**src/rtl/sent_rx_pkg.sv**
```systemverilog
// Shared definitions for the SENT receive CRC checker.
// Includes frame codes, CRC seeds and polynomials, FSM states and the CRC step functions.
package sent_rx_pkg;

    localparam logic [2:0] CODE_NONE  = 3'b000;
    localparam logic [2:0] CODE_FAST6 = 3'b001;
    localparam logic [2:0] CODE_FAST4 = 3'b010;
    localparam logic [2:0] CODE_FAST3 = 3'b011;
    localparam logic [2:0] CODE_SHORT = 3'b100;
    localparam logic [2:0] CODE_ENH   = 3'b101;

    localparam logic [3:0] CRC4_SEED_DEF = 4'b0101;
    localparam logic [5:0] CRC6_SEED_DEF = 6'b010101;

    // x^4+x^3+x^2+1 and x^6+x^4+x^3+1
    localparam logic [4:0] CRC4_POLY = 5'b11101;
    localparam logic [6:0] CRC6_POLY = 7'b1011001;

    typedef enum logic [2:0] {
        ST_IDLE,
        ST_LOAD,
        ST_CALC,
        ST_AUG,
        ST_DONE
    } state_t;

    // nibble XOR (crc * x^4 mod p); the shift loop reproduces the T4 lookup table
    function automatic logic [3:0] crc4_step(input logic [3:0] crc, input logic [3:0] nibble);
        logic [3:0] v;
        v = crc;
        for (int i = 0; i < 4; i++)
            v = v[3] ? ({v[2:0], 1'b0} ^ CRC4_POLY[3:0]) : {v[2:0], 1'b0};
        return nibble ^ v;
    endfunction

    function automatic logic [5:0] crc6_step(input logic [5:0] crc, input logic [5:0] word);
        logic [5:0] v;
        v = crc;
        for (int i = 0; i < 6; i++)
            v = v[5] ? ({v[4:0], 1'b0} ^ CRC6_POLY[5:0]) : {v[4:0], 1'b0};
        return word ^ v;
    endfunction

endpackage

```
**src/rtl/sent_rx_crc_check.sv**
```systemverilog
// SENT receive CRC checker: verifies fast-frame and slow-message CRCs and publishes results.
// Optional macro SENT_RX_CRC_ERR_CNT_EN adds saturating per-channel CRC error counters.
module sent_rx_crc_check
    import sent_rx_pkg::*;
#(
    parameter logic [3:0] CRC4_SEED = CRC4_SEED_DEF,
    parameter logic [5:0] CRC6_SEED = CRC6_SEED_DEF
) (
    input  logic        clk_rx,
    input  logic        reset_rx,
    input  logic [2:0]  done_pre_data,
    input  logic [27:0] data_fast_check_crc,
    input  logic [29:0] data_channel_check_crc,
    input  logic [7:0]  id_decode,
    input  logic [15:0] data_decode,
    input  logic        config_bit_decode,
    output logic        fast_valid,
    output logic        fast_crc_ok,
    output logic [23:0] fast_data,
    output logic [2:0]  fast_nibbles,
    output logic        slow_valid,
    output logic        slow_crc_ok,
    output logic        slow_enhanced,
    output logic [7:0]  slow_id,
    output logic [15:0] slow_data,
    output logic        slow_cfg,
    output logic        overrun
`ifdef SENT_RX_CRC_ERR_CNT_EN
    ,
    output logic [7:0]  fast_err_cnt,
    output logic [7:0]  slow_err_cnt
`endif
);

    state_t      state, state_nxt;
    logic [2:0]  code_q;
    logic [2:0]  words_left;
    logic [2:0]  n_words;
    logic [23:0] word_sr;
    logic [5:0]  crc_q;
    logic [5:0]  rx_crc_q;
    logic [5:0]  crc_fin;
    logic [23:0] fast_data_q;
    logic [7:0]  slow_id_q;
    logic [15:0] slow_data_q;
    logic        slow_cfg_q;
    logic        strobe;
    logic        code_enh;
    logic        code_fast;
    logic        crc_match;

    assign strobe    = (done_pre_data != CODE_NONE) && (done_pre_data <= CODE_ENH);
    assign code_enh  = (code_q == CODE_ENH);
    assign code_fast = (code_q == CODE_FAST6) || (code_q == CODE_FAST4) || (code_q == CODE_FAST3);

    always_comb begin
        case (code_q)
            CODE_FAST6:           n_words = 3'd6;
            CODE_FAST4, CODE_ENH: n_words = 3'd4;
            default:              n_words = 3'd3;
        endcase
    end

    always_ff @(posedge clk_rx or posedge reset_rx) begin
        if (reset_rx) begin
            state      <= ST_IDLE;
            code_q     <= CODE_NONE;
            words_left <= '0;
        end else begin
            state <= state_nxt;
            if (state == ST_IDLE && strobe)
                code_q <= done_pre_data;
            if (state == ST_LOAD)
                words_left <= n_words;
            else if (state == ST_CALC)
                words_left <= words_left - 3'd1;
        end
    end

    always_comb begin
        state_nxt = state;
        case (state)
            ST_IDLE: if (strobe) state_nxt = ST_LOAD;
            ST_LOAD: state_nxt = ST_CALC;
            ST_CALC: if (words_left == 3'd1) state_nxt = ST_AUG;
            ST_AUG:  state_nxt = ST_DONE;
            ST_DONE: state_nxt = ST_IDLE;
            default: state_nxt = ST_IDLE;
        endcase
    end

    // Data ports are valid one cycle after the strobe, so everything is captured in LOAD.
    // The word shifter is left-aligned so the next word is always at the top.
    always_ff @(posedge clk_rx) begin
        if (state == ST_LOAD) begin
            crc_q <= code_enh ? CRC6_SEED : {2'b00, CRC4_SEED};
            case (code_q)
                CODE_FAST6: begin
                    word_sr     <= data_fast_check_crc[27:4];
                    fast_data_q <= data_fast_check_crc[27:4];
                end
                CODE_FAST4: begin
                    word_sr     <= {data_fast_check_crc[19:4], 8'h00};
                    fast_data_q <= {8'h00, data_fast_check_crc[19:4]};
                end
                CODE_FAST3: begin
                    word_sr     <= {data_fast_check_crc[15:4], 12'h000};
                    fast_data_q <= {12'h000, data_fast_check_crc[15:4]};
                end
                CODE_ENH:   word_sr <= data_channel_check_crc[29:6];
                default:    word_sr <= {data_channel_check_crc[15:4], 12'h000};
            endcase
            if (code_fast)
                rx_crc_q <= {2'b00, data_fast_check_crc[3:0]};
            else if (code_enh)
                rx_crc_q <= data_channel_check_crc[5:0];
            else
                rx_crc_q <= {2'b00, data_channel_check_crc[3:0]};
            slow_id_q   <= id_decode;
            slow_data_q <= code_enh ? data_decode : {8'h00, data_decode[7:0]};
            slow_cfg_q  <= code_enh & config_bit_decode;
        end else if (state == ST_CALC) begin
            if (code_enh) begin
                crc_q   <= crc6_step(crc_q, word_sr[23:18]);
                word_sr <= {word_sr[17:0], 6'h00};
            end else begin
                crc_q   <= {2'b00, crc4_step(crc_q[3:0], word_sr[23:20])};
                word_sr <= {word_sr[19:0], 4'h0};
            end
        end
    end

    // Augmentation step folded into the result registers so the strobe lands in DONE.
    assign crc_fin   = code_enh ? crc6_step(crc_q, 6'h00) : {2'b00, crc4_step(crc_q[3:0], 4'h0)};
    assign crc_match = (crc_fin == rx_crc_q);

    always_ff @(posedge clk_rx or posedge reset_rx) begin
        if (reset_rx) begin
            fast_valid    <= 1'b0;
            fast_crc_ok   <= 1'b0;
            fast_data     <= '0;
            fast_nibbles  <= '0;
            slow_valid    <= 1'b0;
            slow_crc_ok   <= 1'b0;
            slow_enhanced <= 1'b0;
            slow_id       <= '0;
            slow_data     <= '0;
            slow_cfg      <= 1'b0;
            overrun       <= 1'b0;
        end else begin
            fast_valid <= 1'b0;
            slow_valid <= 1'b0;
            overrun    <= strobe && (state != ST_IDLE);
            if (state == ST_AUG) begin
                if (code_fast) begin
                    fast_valid   <= 1'b1;
                    fast_crc_ok  <= crc_match;
                    fast_data    <= fast_data_q;
                    fast_nibbles <= n_words;
                end else begin
                    slow_valid    <= 1'b1;
                    slow_crc_ok   <= crc_match;
                    slow_enhanced <= code_enh;
                    slow_id       <= slow_id_q;
                    slow_data     <= slow_data_q;
                    slow_cfg      <= slow_cfg_q;
                end
            end
        end
    end

`ifdef SENT_RX_CRC_ERR_CNT_EN
    always_ff @(posedge clk_rx or posedge reset_rx) begin
        if (reset_rx) begin
            fast_err_cnt <= '0;
            slow_err_cnt <= '0;
        end else if (state == ST_AUG && !crc_match) begin
            if (code_fast && fast_err_cnt != 8'hFF)
                fast_err_cnt <= fast_err_cnt + 8'd1;
            if (!code_fast && slow_err_cnt != 8'hFF)
                slow_err_cnt <= slow_err_cnt + 8'd1;
        end
    end
`endif

endmodule

```
**config.mk**
```make
export PLATFORM = asap7
export DESIGN_NAME = sent_rx_crc_check
export DESIGN_NICKNAME = d
export VERILOG_FILES = /design/src/rtl/sent_rx_pkg.sv /design/src/rtl/sent_rx_crc_check.sv
export SDC_FILE = /design/constraint.sdc
export NUM_CORES = 1
export LEC_CHECK = 0
export BUFFER_PORTS_ARGS = -buffer_cell BUFx4_ASAP7_75t_R
export CAP_MARGIN = 5
export CORE_MARGIN = 1.2
export CORE_UTILIZATION = 35
export CORNER = BC
export CTS_CLUSTER_DIAMETER = 30
export CTS_CLUSTER_SIZE = 8
export DETAILED_ROUTE_END_ITERATION = 10
export PLACE_DENSITY_LB_ADDON = 0.3
export RECOVER_POWER = 50
export SKIP_CTS_REPAIR_TIMING = 1
export SYNTH_ARGS = -nofsm -noshare
export SYNTH_HDL_FRONTEND = slang
export SYNTH_SLANG_ARGS = --single-unit
```
**constraint.sdc**
```tcl
# times in ps, capacitances in fF
create_clock -name clk_rx -period 350 [get_ports clk_rx]
set_clock_uncertainty 10 [all_clocks]
set_input_delay 35 -clock clk_rx [delete_from_list [all_inputs] [get_ports clk_rx]]
set_output_delay 35 -clock clk_rx [all_outputs]
set_load 2 [all_outputs]
```
==> run_results.csv, run 1 <==
group,metric,value,unit
min_path,holdCritPathClass,"in -> reg",
synthesis,ys.warnings.count,1,
die,core-area,303,µm²
synthesis,syn_area_per_cell,0.141,µm²
timing,period_share,86.7,%
placed_design,gp_congestion,0.574,
final_layout,post_route_cells_drive_above_1_share,42.8,%
drt,drt-pass1-iter-count,4,
clock_tree,clockRootBuffer,"BUFx4",
clock_tree,cts_buffers,17,
clock_tree,clk_pin_slew,14,ps
synthesis,ys_ff_latch,152,
synthesis,synth_comb_area_leader,"compound AO/OA/AOI/OAI gates",
timing,max_freq,3.30,GHz
die,row_count,64,
worst_setup_path,worstPathRequired,398,ps
worst_setup_path,startpoint,"state[0]",
drt,drtAntennaViolNets,0,
clock_tree,clockBufferDepth,2,
placed_design,hpwl,1910,µm
drt,m3_length,1280,µm
drt,via_count,8355,
final_layout,nFillCells,1537,
drt,wl_per_cell,2.22,µm
synthesis,synth-adder-area-share,0,%
final_layout,multiInputGateArea,49.1,µm²
power,ir_drop,8080,µV
status,violations,"capacitance limit, slew limit",
synthesis,ys_seq_area_share,46.1,%
die,dieWidth,20.0,µm
synthesis,synth_flop_cell,"DFFHQNx1",
global_route,grt_pass1_wl,3930,µm
synthesis,yosysMostFrequentCell,"INVx1",
clock_tree,clk_latency,64,ps
power,pwr_density_cell,30400,mW/mm²
worst_setup_path,startpoint_type,"flip-flop",
synthesis,synth-async-reset-ratio,44.1,%
min_path,hold_start,"data_channel_check_crc[6]",
drt,wl_m2,1100,µm
placed_design,portBuffers,145,
synthesis,synthCells,771,
timing,finalCriticalPeriod,303,ps
drt,top_layer,"M5",
final_layout,antennaDiodeCount,0,
global_route,track_usage,7.75,%
timing,setup_viol,0,
drt,drtIter0Drc,185,
timing,fin_hold_ws,2.99,ps
synthesis,ys_types,42,
drt,vias_per_cell,6.78,
timing,max_slew.worst_pin.slew,460,ps
timing,drv_slew,68,
synthesis,synthXorXnorAreaFrac,5.28,%
worst_setup_path,crit_type,"reg -> reg",
placed_design,postPlaceCellArea,126,µm²
final_layout,fin_cells,1233,
final_layout,seq_area,50.2,µm²
synthesis,yosys.area_share.simple,13.0,%
global_route,grt_overflow_total,0,
drt,drc_errors,0,
synthesis,synth_commonest_cells,"INVx1, AO21x1, DFFHQNx1, DFFASRHQNx1, OA21x2",
die,die_h,20.0,µm
timing,slew_headroom,-43.9,%
synthesis,synthTopCellsByArea,"DFFASRHQNx1, DFFHQNx1, AO21x1, OA21x2, INVx1",
final_layout,final_nets,1180,
status,status,"finished, violations left",
worst_setup_path,rr_startpoint,"state[0]",
worst_setup_path,path_max_fanout,21,
clock_tree,cts_max_level,4,
clock_tree,cts_tree,"done",
die,io_pins,146,
die,die_area,401,µm²
global_route,grt_max_degree,68,
run,maxCapViolations,1,
timing,finalHoldViolCount,0,
power,p_leak,78.8,nW
synthesis,synth_top_cell_by_area,"DFFASRHQNx1",
synthesis,syn_area,109,µm²
placed_design,dp_cells,1067,
drt,wl_m4,296,µm
worst_setup_path,crit_path_end_kind,"flip-flop",
final_layout,final_area,143,µm²
synthesis,yosysTopAreaCellShare,23.3,%
final_layout,syn_to_final_growth,31.0,%
worst_setup_path,arrival,351,ps
global_route,grt_pass1_vias,6984,
drt,wirelength,2730,µm
timing,finalSetupTns,0,ps
synthesis,synth-compound-area-share,26.9,%
final_layout,fin_util,47.0,%
die,start_util,35.9,%
timing,rsz0062_at_grt,"false",
clock_tree,numClockSinks,152,
cell type report:
class                      count  share of cell area [%]
sequential                   152                    35.2
multi-input combinational    457                    34.5
timing repair buffer         286                    17.7
inverter                     111                    3.49
tap                          128                    2.62
clock buffer                  18                    2.41
clock inverter                14                    2.12
tie                           67                    2.06
routing by layer:
| layer | global-route usage [%] | vias up |
|---|---|---|
| M1 | - | 3183 |
| M4 | 3.23 | 68 |
| M2 | 18.6 | 4579 |
| M6 | 0 | 0 |
| M3 | 14.4 | 525 |
| M5 | 1.75 | 0 |
| M7 | 0 | - |
kinds of logic after synthesis:
logic type	Yosys count
other	1
buffers and inverters	161
and+or+nand+nor	155
xor gates and xnor gates	35
AOI/OAI and AO/OA	267
DFF	152
path summary, 6_finish.rpt:
check,to,slack (ps),depth (start not counted)
max reg2reg,word_sr[11],47,6
min in group asynchronous,slow_valid,67,2
max,word_sr[11],47,6
max in group asynchronous,code_q[1],170,2
min,word_sr[0],3,3
min reg2reg,rx_crc_q[2],28,1
sequential cells by signal, summed over array words and instances, names as in the netlist, 6 cells and up:
name,count
crc_q,6
fast_data,24
fast_data_q,24
rx_crc_q,6
slow_data,16
slow_data_q,16
slow_id,8
slow_id_q,8
word_sr,24
critical path, stage by stage, from the launching register on:
cell         delay [ps]
DFFASRHQNx1          57
NAND2x2              19
OR2x2                18
AND2x2               36
INVx1                73
OA211x2              60
AO21x1               16
metrics by stage:
stage          total power [W]  worst slack, ps
2_1_floorplan          0.00330              145
3_3_place_gp           0.00365             65.9
3_5_place_dp           0.00367             61.8
4_1_cts                0.00429             58.9
5_1_grt                0.00447             35.4
6_report               0.00433             46.7
power breakdown:
part           switching, W  internal, W
combinational       0.00104      0.00126
sequential         0.000211      0.00120
clock              0.000318     0.000309
placed cells by master, fill, tap and decap left out, types with 36 or more instances in the layout:
master,synthesis,final
DFFHQNx1,85,85
INVx1,104,105
NAND2x1,52,52
DFFASRHQNx1,67,67
OA21x2,55,55
BUFx2,26,136
AND2x2,35,36
AO21x1,96,96
BUFx4,0,146
TIEHIx1,1,67
Power figures use the tool's default switching activity.
==> run 2: changes to the inputs <==
- PLACE_DENSITY_LB_ADDON: 0.3 -> not set
==> run_results.csv, run 2 (synthesized netlist as in run 1, its figures left out) <==
group,metric,value,unit
worst_setup_path,arrival,343,ps
die,io_pins,146,
final_layout,final_nets,1177,
timing,slew_headroom,-43.7,%
placed_design,postPlaceCellArea,127,µm²
final_layout,antennaDiodeCount,0,
clock_tree,clockBufferDepth,2,
min_path,min_delay_path_depth,4,
drt,drt-pass1-iter-count,4,
drt,wl_per_cell,2.22,µm
min_path,hold_start,"data_decode[6]",
final_layout,largestRegisters,"fast_data x24, fast_data_q x24, word_sr x24",
clock_tree,cts_max_level,4,
power,p_leak,78.7,nW
die,start_util,35.9,%
timing,rsz0062_at_grt,"false",
placed_design,portBuffers,145,
worst_setup_path,critPathMaxStageDelay,83,ps
clock_tree,clk_pin_slew,17,ps
global_route,use_m3,14.5,%
global_route,busiest_layer,"M2",
die,dieWidth,20.0,µm
final_layout,final_cell_mix,"BUFx4, BUFx2, INVx1",
worst_setup_path,worstPathRequired,388,ps
global_route,grt_overflow_total,0,
final_layout,final_common_cell,"BUFx4",
worst_setup_path,path_max_fanout,33,
global_route,grt_max_degree,68,
final_layout,final_area,141,µm²
worst_setup_path,rr_startpoint,"code_q[2]",
worst_setup_path,path_cells,"AND2x4, NAND2x2, INVx2, NAND2x1, OA21x2",
worst_setup_path,r2r_cells,5,
timing,setup_viol,0,
clock_tree,clockRootBuffer,"BUFx4",
worst_setup_path,critPathSlowestCell,"DFFASRHQNx1",
power,pwr_density_cell,30400,mW/mm²
drt,drc_errors,0,
final_layout,post_route_cells_drive_above_1_share,42.5,%
timing,max_freq,3.28,GHz
timing,max_slew.worst_pin.slew,460,ps
placed_design,post-place-ws,67.5,ps
drt,via_count,8284,
timing,finalHoldViolCount,0,
timing,fin_hold_ws,3.12,ps
timing,drv_slew,68,
worst_setup_path,r2r_slack,45,ps
global_route,grt_use_m4,2.75,%
clock_tree,cts_buffers,17,
final_layout,syn_to_final_growth,30.0,%
die,die_area,401,µm²
placed_design,gp_congestion,0.548,
timing,period_share,87.2,%
final_layout,fin_util,46.6,%
worst_setup_path,reg2reg_to,"fast_data[3]",
clock_tree,numClockSinks,152,
run,maxCapViolations,1,
min_path,min_to,"slow_data_q[6]",
timing,finalSetupTns,0,ps
min_path,holdCritPathClass,"in -> reg",
die,die_h,20.0,µm
drt,drtIter0Drc,193,
global_route,grt_util_m2,19.4,%
final_layout,nFillCells,1494,
worst_setup_path,crit_family,"simple AND/OR/NAND/NOR gates",
die,row_count,64,
clock_tree,clk_latency,63,ps
global_route,grt_pass1_wl,3960,µm
drt,drtAntennaViolNets,0,
timing,final.setup.worst_slack,44.8,ps
placed_design,hpwl,1910,µm
timing,finalCriticalPeriod,305,ps
drt,wirelength,2730,µm
status,violations,"capacitance limit, slew limit",
worst_setup_path,startpoint_type,"flip-flop",
power,ir_drop,8500,µV
clock_tree,cts_tree,"done",
status,status,"finished, violations left",
worst_setup_path,timing.critical_path.buf_inv,1,
drt,vias_per_cell,6.74,
global_route,track_usage,7.84,%
worst_setup_path,crit_path_end_kind,"flip-flop",
worst_setup_path,crit_type,"reg -> reg",
global_route,grt_pass1_vias,6865,
die,core-area,303,µm²
==> run 2: changes by cell type in the layout (fill, tap and decap cells not counted), sizes merged <==
cell | previous run | this run
BUF | 304 | 301
CKINVDC | 7 | 3
INV | 118 | 121
==> run 2: worst max-delay path by stage <==
stage                   start      endpoint  slack [ps]  cells after the start
floorplan           code_q[1]   slow_crc_ok         145                      7
global placement    code_q[2]  fast_data[4]          71                      5
detailed placement  code_q[2]  fast_data[4]          67                      5
CTS                 code_q[2]  fast_data[3]          66                      5
global route        code_q[2]  fast_data[1]          39                      5
finish              code_q[2]  fast_data[3]          45                      5
==> run 2: layout make-up <==
class | instances | area (µm²) | share of cell area (%)
well taps | 128 | 3.73 | 2.64
repair buffers | 283 | 24.9 | 17.6
clock buffers | 18 | 3.60 | 2.55
inverters | 111 | 4.96 | 3.50
flip-flops and latches | 152 | 50.2 | 35.5
clock inverters | 13 | 1.98 | 1.40
multi-input cells | 457 | 49.1 | 34.7
tie cells | 67 | 2.93 | 2.07
==> run 2: metrics by stage <==
step / cells / total power (W)
detailed placement: 1069 / 0.00367
floorplan: 837 / 0.00330
CTS: 1100 / 0.00428
global placement: 1069 / 0.00366
global route: 1229 / 0.00445
finish: 1229 / 0.00431
==> run 2: worst register-to-register path, delay by kind of cell (launching register included) <==
kind                   cells  stage delay [ps]
AOI/OAI and AO/OA          1               18
and+or+nand+nor            3              127
buffers and inverters      1               54
DFF                        1               83
==> run 2: per-layer routing <==
metal	wire (µm)	up-vias	share of wire (%)
M1	-	3172	-
M6	0	0	0
M3	1270	508	47
M4	263	66	9.6
M5	56	0	2.0
M7	0	-	0
M2	1140	4538	42
==> run 2: power breakdown <==
part           total, W  switching, W  internal (W)
clock network  0.000619      0.000301      0.000318
registers       0.00142      0.000222       0.00120
logic           0.00227       0.00102       0.00125
==> run 3: changes to the inputs <==
- ABC_AREA: not set -> 1
==> run_results.csv, run 3 <==
group,metric,value,unit
status,status,"finished, violations left",
status,violations,"capacitance limit, slew limit",
synthesis,synth_flop_cell,"DFFHQNx1",
final_layout,final_nets,1279,
timing,slew_headroom,-46.0,%
min_path,holdCritPathClass,"in -> reg",
drt,drc_errors,0,
clock_tree,clk_latency,70,ps
synthesis,synthCells,831,
power,ir_drop,7300,µV
die,io_pins,146,
timing,finalCriticalPeriod,297,ps
drt,m3_length,1300,µm
clock_tree,cts_max_level,4,
worst_setup_path,critPathMaxStageDelay,58,ps
final_layout,fin_util,47.2,%
die,die_area,407,µm²
clock_tree,numClockSinks,152,
power,p_leak,81.7,nW
synthesis,yosysMostFrequentCell,"INVx1",
final_layout,nFillCells,1595,
power,pwr_density_cell,28800,mW/mm²
clock_tree,clk_pin_slew,16,ps
clock_tree,clockRootBuffer,"BUFx4",
worst_setup_path,path_cells,"INVx1, NAND2x2, INVx3, AO32x1, OR2x2, AO21x1, AO21x1",
global_route,grt_overflow_total,0,
die,row_count,65,
synthesis,synth_commonest_cells,"INVx1, AO21x1, DFFHQNx1, DFFASRHQNx1, NOR2x1",
final_layout,final_cell_mix,"BUFx2, BUFx4, INVx1",
global_route,grt_pass1_wl,4050,µm
timing,finalHoldViolCount,0,
drt,drtAntennaViolNets,0,
die,dieWidth,20.2,µm
drt,wl_per_cell,2.12,µm
synthesis,syn_area_per_cell,0.133,µm²
die,core-area,311,µm²
timing,setup_viol,0,
placed_design,portBuffers,145,
clock_tree,cts_tree,"done",
timing,fin_hold_ws,0.788,ps
synthesis,syn_area,110,µm²
timing,drv_slew,68,
drt,wl_m4,309,µm
final_layout,antennaDiodeCount,0,
final_layout,largestRegisters,"fast_data x24, fast_data_q x24, word_sr x24",
final_layout,syn_to_final_growth,32.9,%
synthesis,synth-async-reset-ratio,44.1,%
worst_setup_path,critPathSlowestCell,"DFFASRHQNx1",
worst_setup_path,worstPathRequired,396,ps
clock_tree,cts_buffers,17,
worst_setup_path,cp_common_cell,"AO21x1",
timing,rsz0062_at_grt,"false",
die,start_util,35.5,%
synthesis,synthTopCellsByArea,"DFFASRHQNx1, DFFHQNx1, AO21x1, INVx1, NOR2x1",
drt,vias_per_cell,6.61,
worst_setup_path,arrival,342,ps
global_route,grt_pass1_vias,7144,
final_layout,post_route_cells_drive_above_1_share,36.9,%
drt,wl_m2,1130,µm
worst_setup_path,crit_type,"reg -> reg",
run,maxCapViolations,1,
placed_design,gp_congestion,0.574,
final_layout,final_common_cell,"BUFx2",
die,die_h,20.2,µm
synthesis,ys_ff_latch,152,
synthesis,synth_top_cell_by_area,"DFFASRHQNx1",
synthesis,yosysTopAreaCellShare,23.0,%
synthesis,ys.warnings.count,1,
placed_design,hpwl,1990,µm
timing,max_freq,3.37,GHz
drt,drtIter0Drc,256,
drt,drt-pass1-iter-count,4,
global_route,grt_max_degree,68,
synthesis,ys_seq_area_share,45.4,%
synthesis,ys_types,34,
timing,max_slew.worst_pin.slew,467,ps
worst_setup_path,timing.critical_path.buf_inv,2,
power,totalPowerFinal,0.00423,W
drt,via_count,8819,
global_route,track_usage,7.89,%
clock_tree,clockBufferDepth,2,
timing,finalSetupTns,0,ps
worst_setup_path,startpoint_type,"flip-flop",
worst_setup_path,crit_path_end_kind,"flip-flop",
worst_setup_path,path_max_fanout,45,
drt,wirelength,2830,µm
worst_setup_path,crit_family,"buffers and inverters",
timing,period_share,84.8,%
-- run 3: cell types whose count changed after synthesis, sizes merged, moves of 22 or more --
cell / change
XOR2: +22
INV: +26
OA21: -43
AO21: +30
AND3: +51
XNOR2: -29
NOR2: +36
-- run 3: worst reg2reg max path: stages (launching register included) --
cell,delay [ps]
DFFASRHQNx1,58
INVx1,32
NAND2x2,38
INVx3,49
AO32x1,50
OR2x2,17
AO21x1,16
AO21x1,16
-- run 3: cell type report --
type / instances / area, µm² / share of cell area, %
Tap cell: 130 / 3.79 / 2.58
Clock buffer: 18 / 3.60 / 2.45
Clock inverter: 14 / 2.23 / 1.52
Multi-Input combinational cell: 488 / 49.7 / 33.9
Inverter: 137 / 6.08 / 4.14
Tie cell: 67 / 2.93 / 2.00
Sequential cell: 152 / 50.2 / 34.2
Timing Repair Buffer: 328 / 28.3 / 19.3
-- run 3: metal layers --
layer,vias up,GRT usage [%],part of all wire (%)
M1,3413,-,-
M2,4750,19.9,40
M3,579,14.4,46
M4,75,2.58,11
M5,2,1.94,3.0
M6,0,0,0
M7,-,0,0
-- run 3: metrics by stage --
step	std cells	setup slack (ps)	cell area [µm²]
6_report	1334	53.3	147
3_3_place_gp	1132	70.9	129
3_5_place_dp	1132	67.8	129
2_1_floorplan	897	132	113
5_1_grt	1334	47.7	147
4_1_cts	1164	68.0	135
-- run 3: worst paths after layout --
| check | start | end | slack, ps | cells past startpoint |
|---|---|---|---|---|
| worst max register to register | code_q[2] | word_sr[23] | 53 | 7 |
| min in group asynchronous | reset_rx | slow_data[8] | 60 | 2 |
| worst max-delay path | code_q[2] | word_sr[23] | 53 | 7 |
| worst min register to register | fast_data_q[19] | fast_data_q[19] | 28 | 1 |
| worst min-delay path | done_pre_data[1] | overrun | 0.8 | 5 |
| max in group asynchronous | reset_rx | fast_data[1] | 173 | 2 |
-- run 3: cells by family after synthesis --
group / count (synthesis) / synth area share (%)
AO/OA/AOI/OAI: 254 / 24.3
AND/OR/NAND/NOR: 206 / 16.7
buffers and inverters: 190 / 9.44
flip-flops: 152 / 45.4
XOR/XNOR: 28 / 4.10
other: 1 / 0.0396
-- run 3: power breakdown --
group | internal [W] | switching, W
logic | 0.00113 | 0.00114
clock network | 0.000327 | 0.000316
registers | 0.00114 | 0.000180
total | 0.00260 | 0.00163
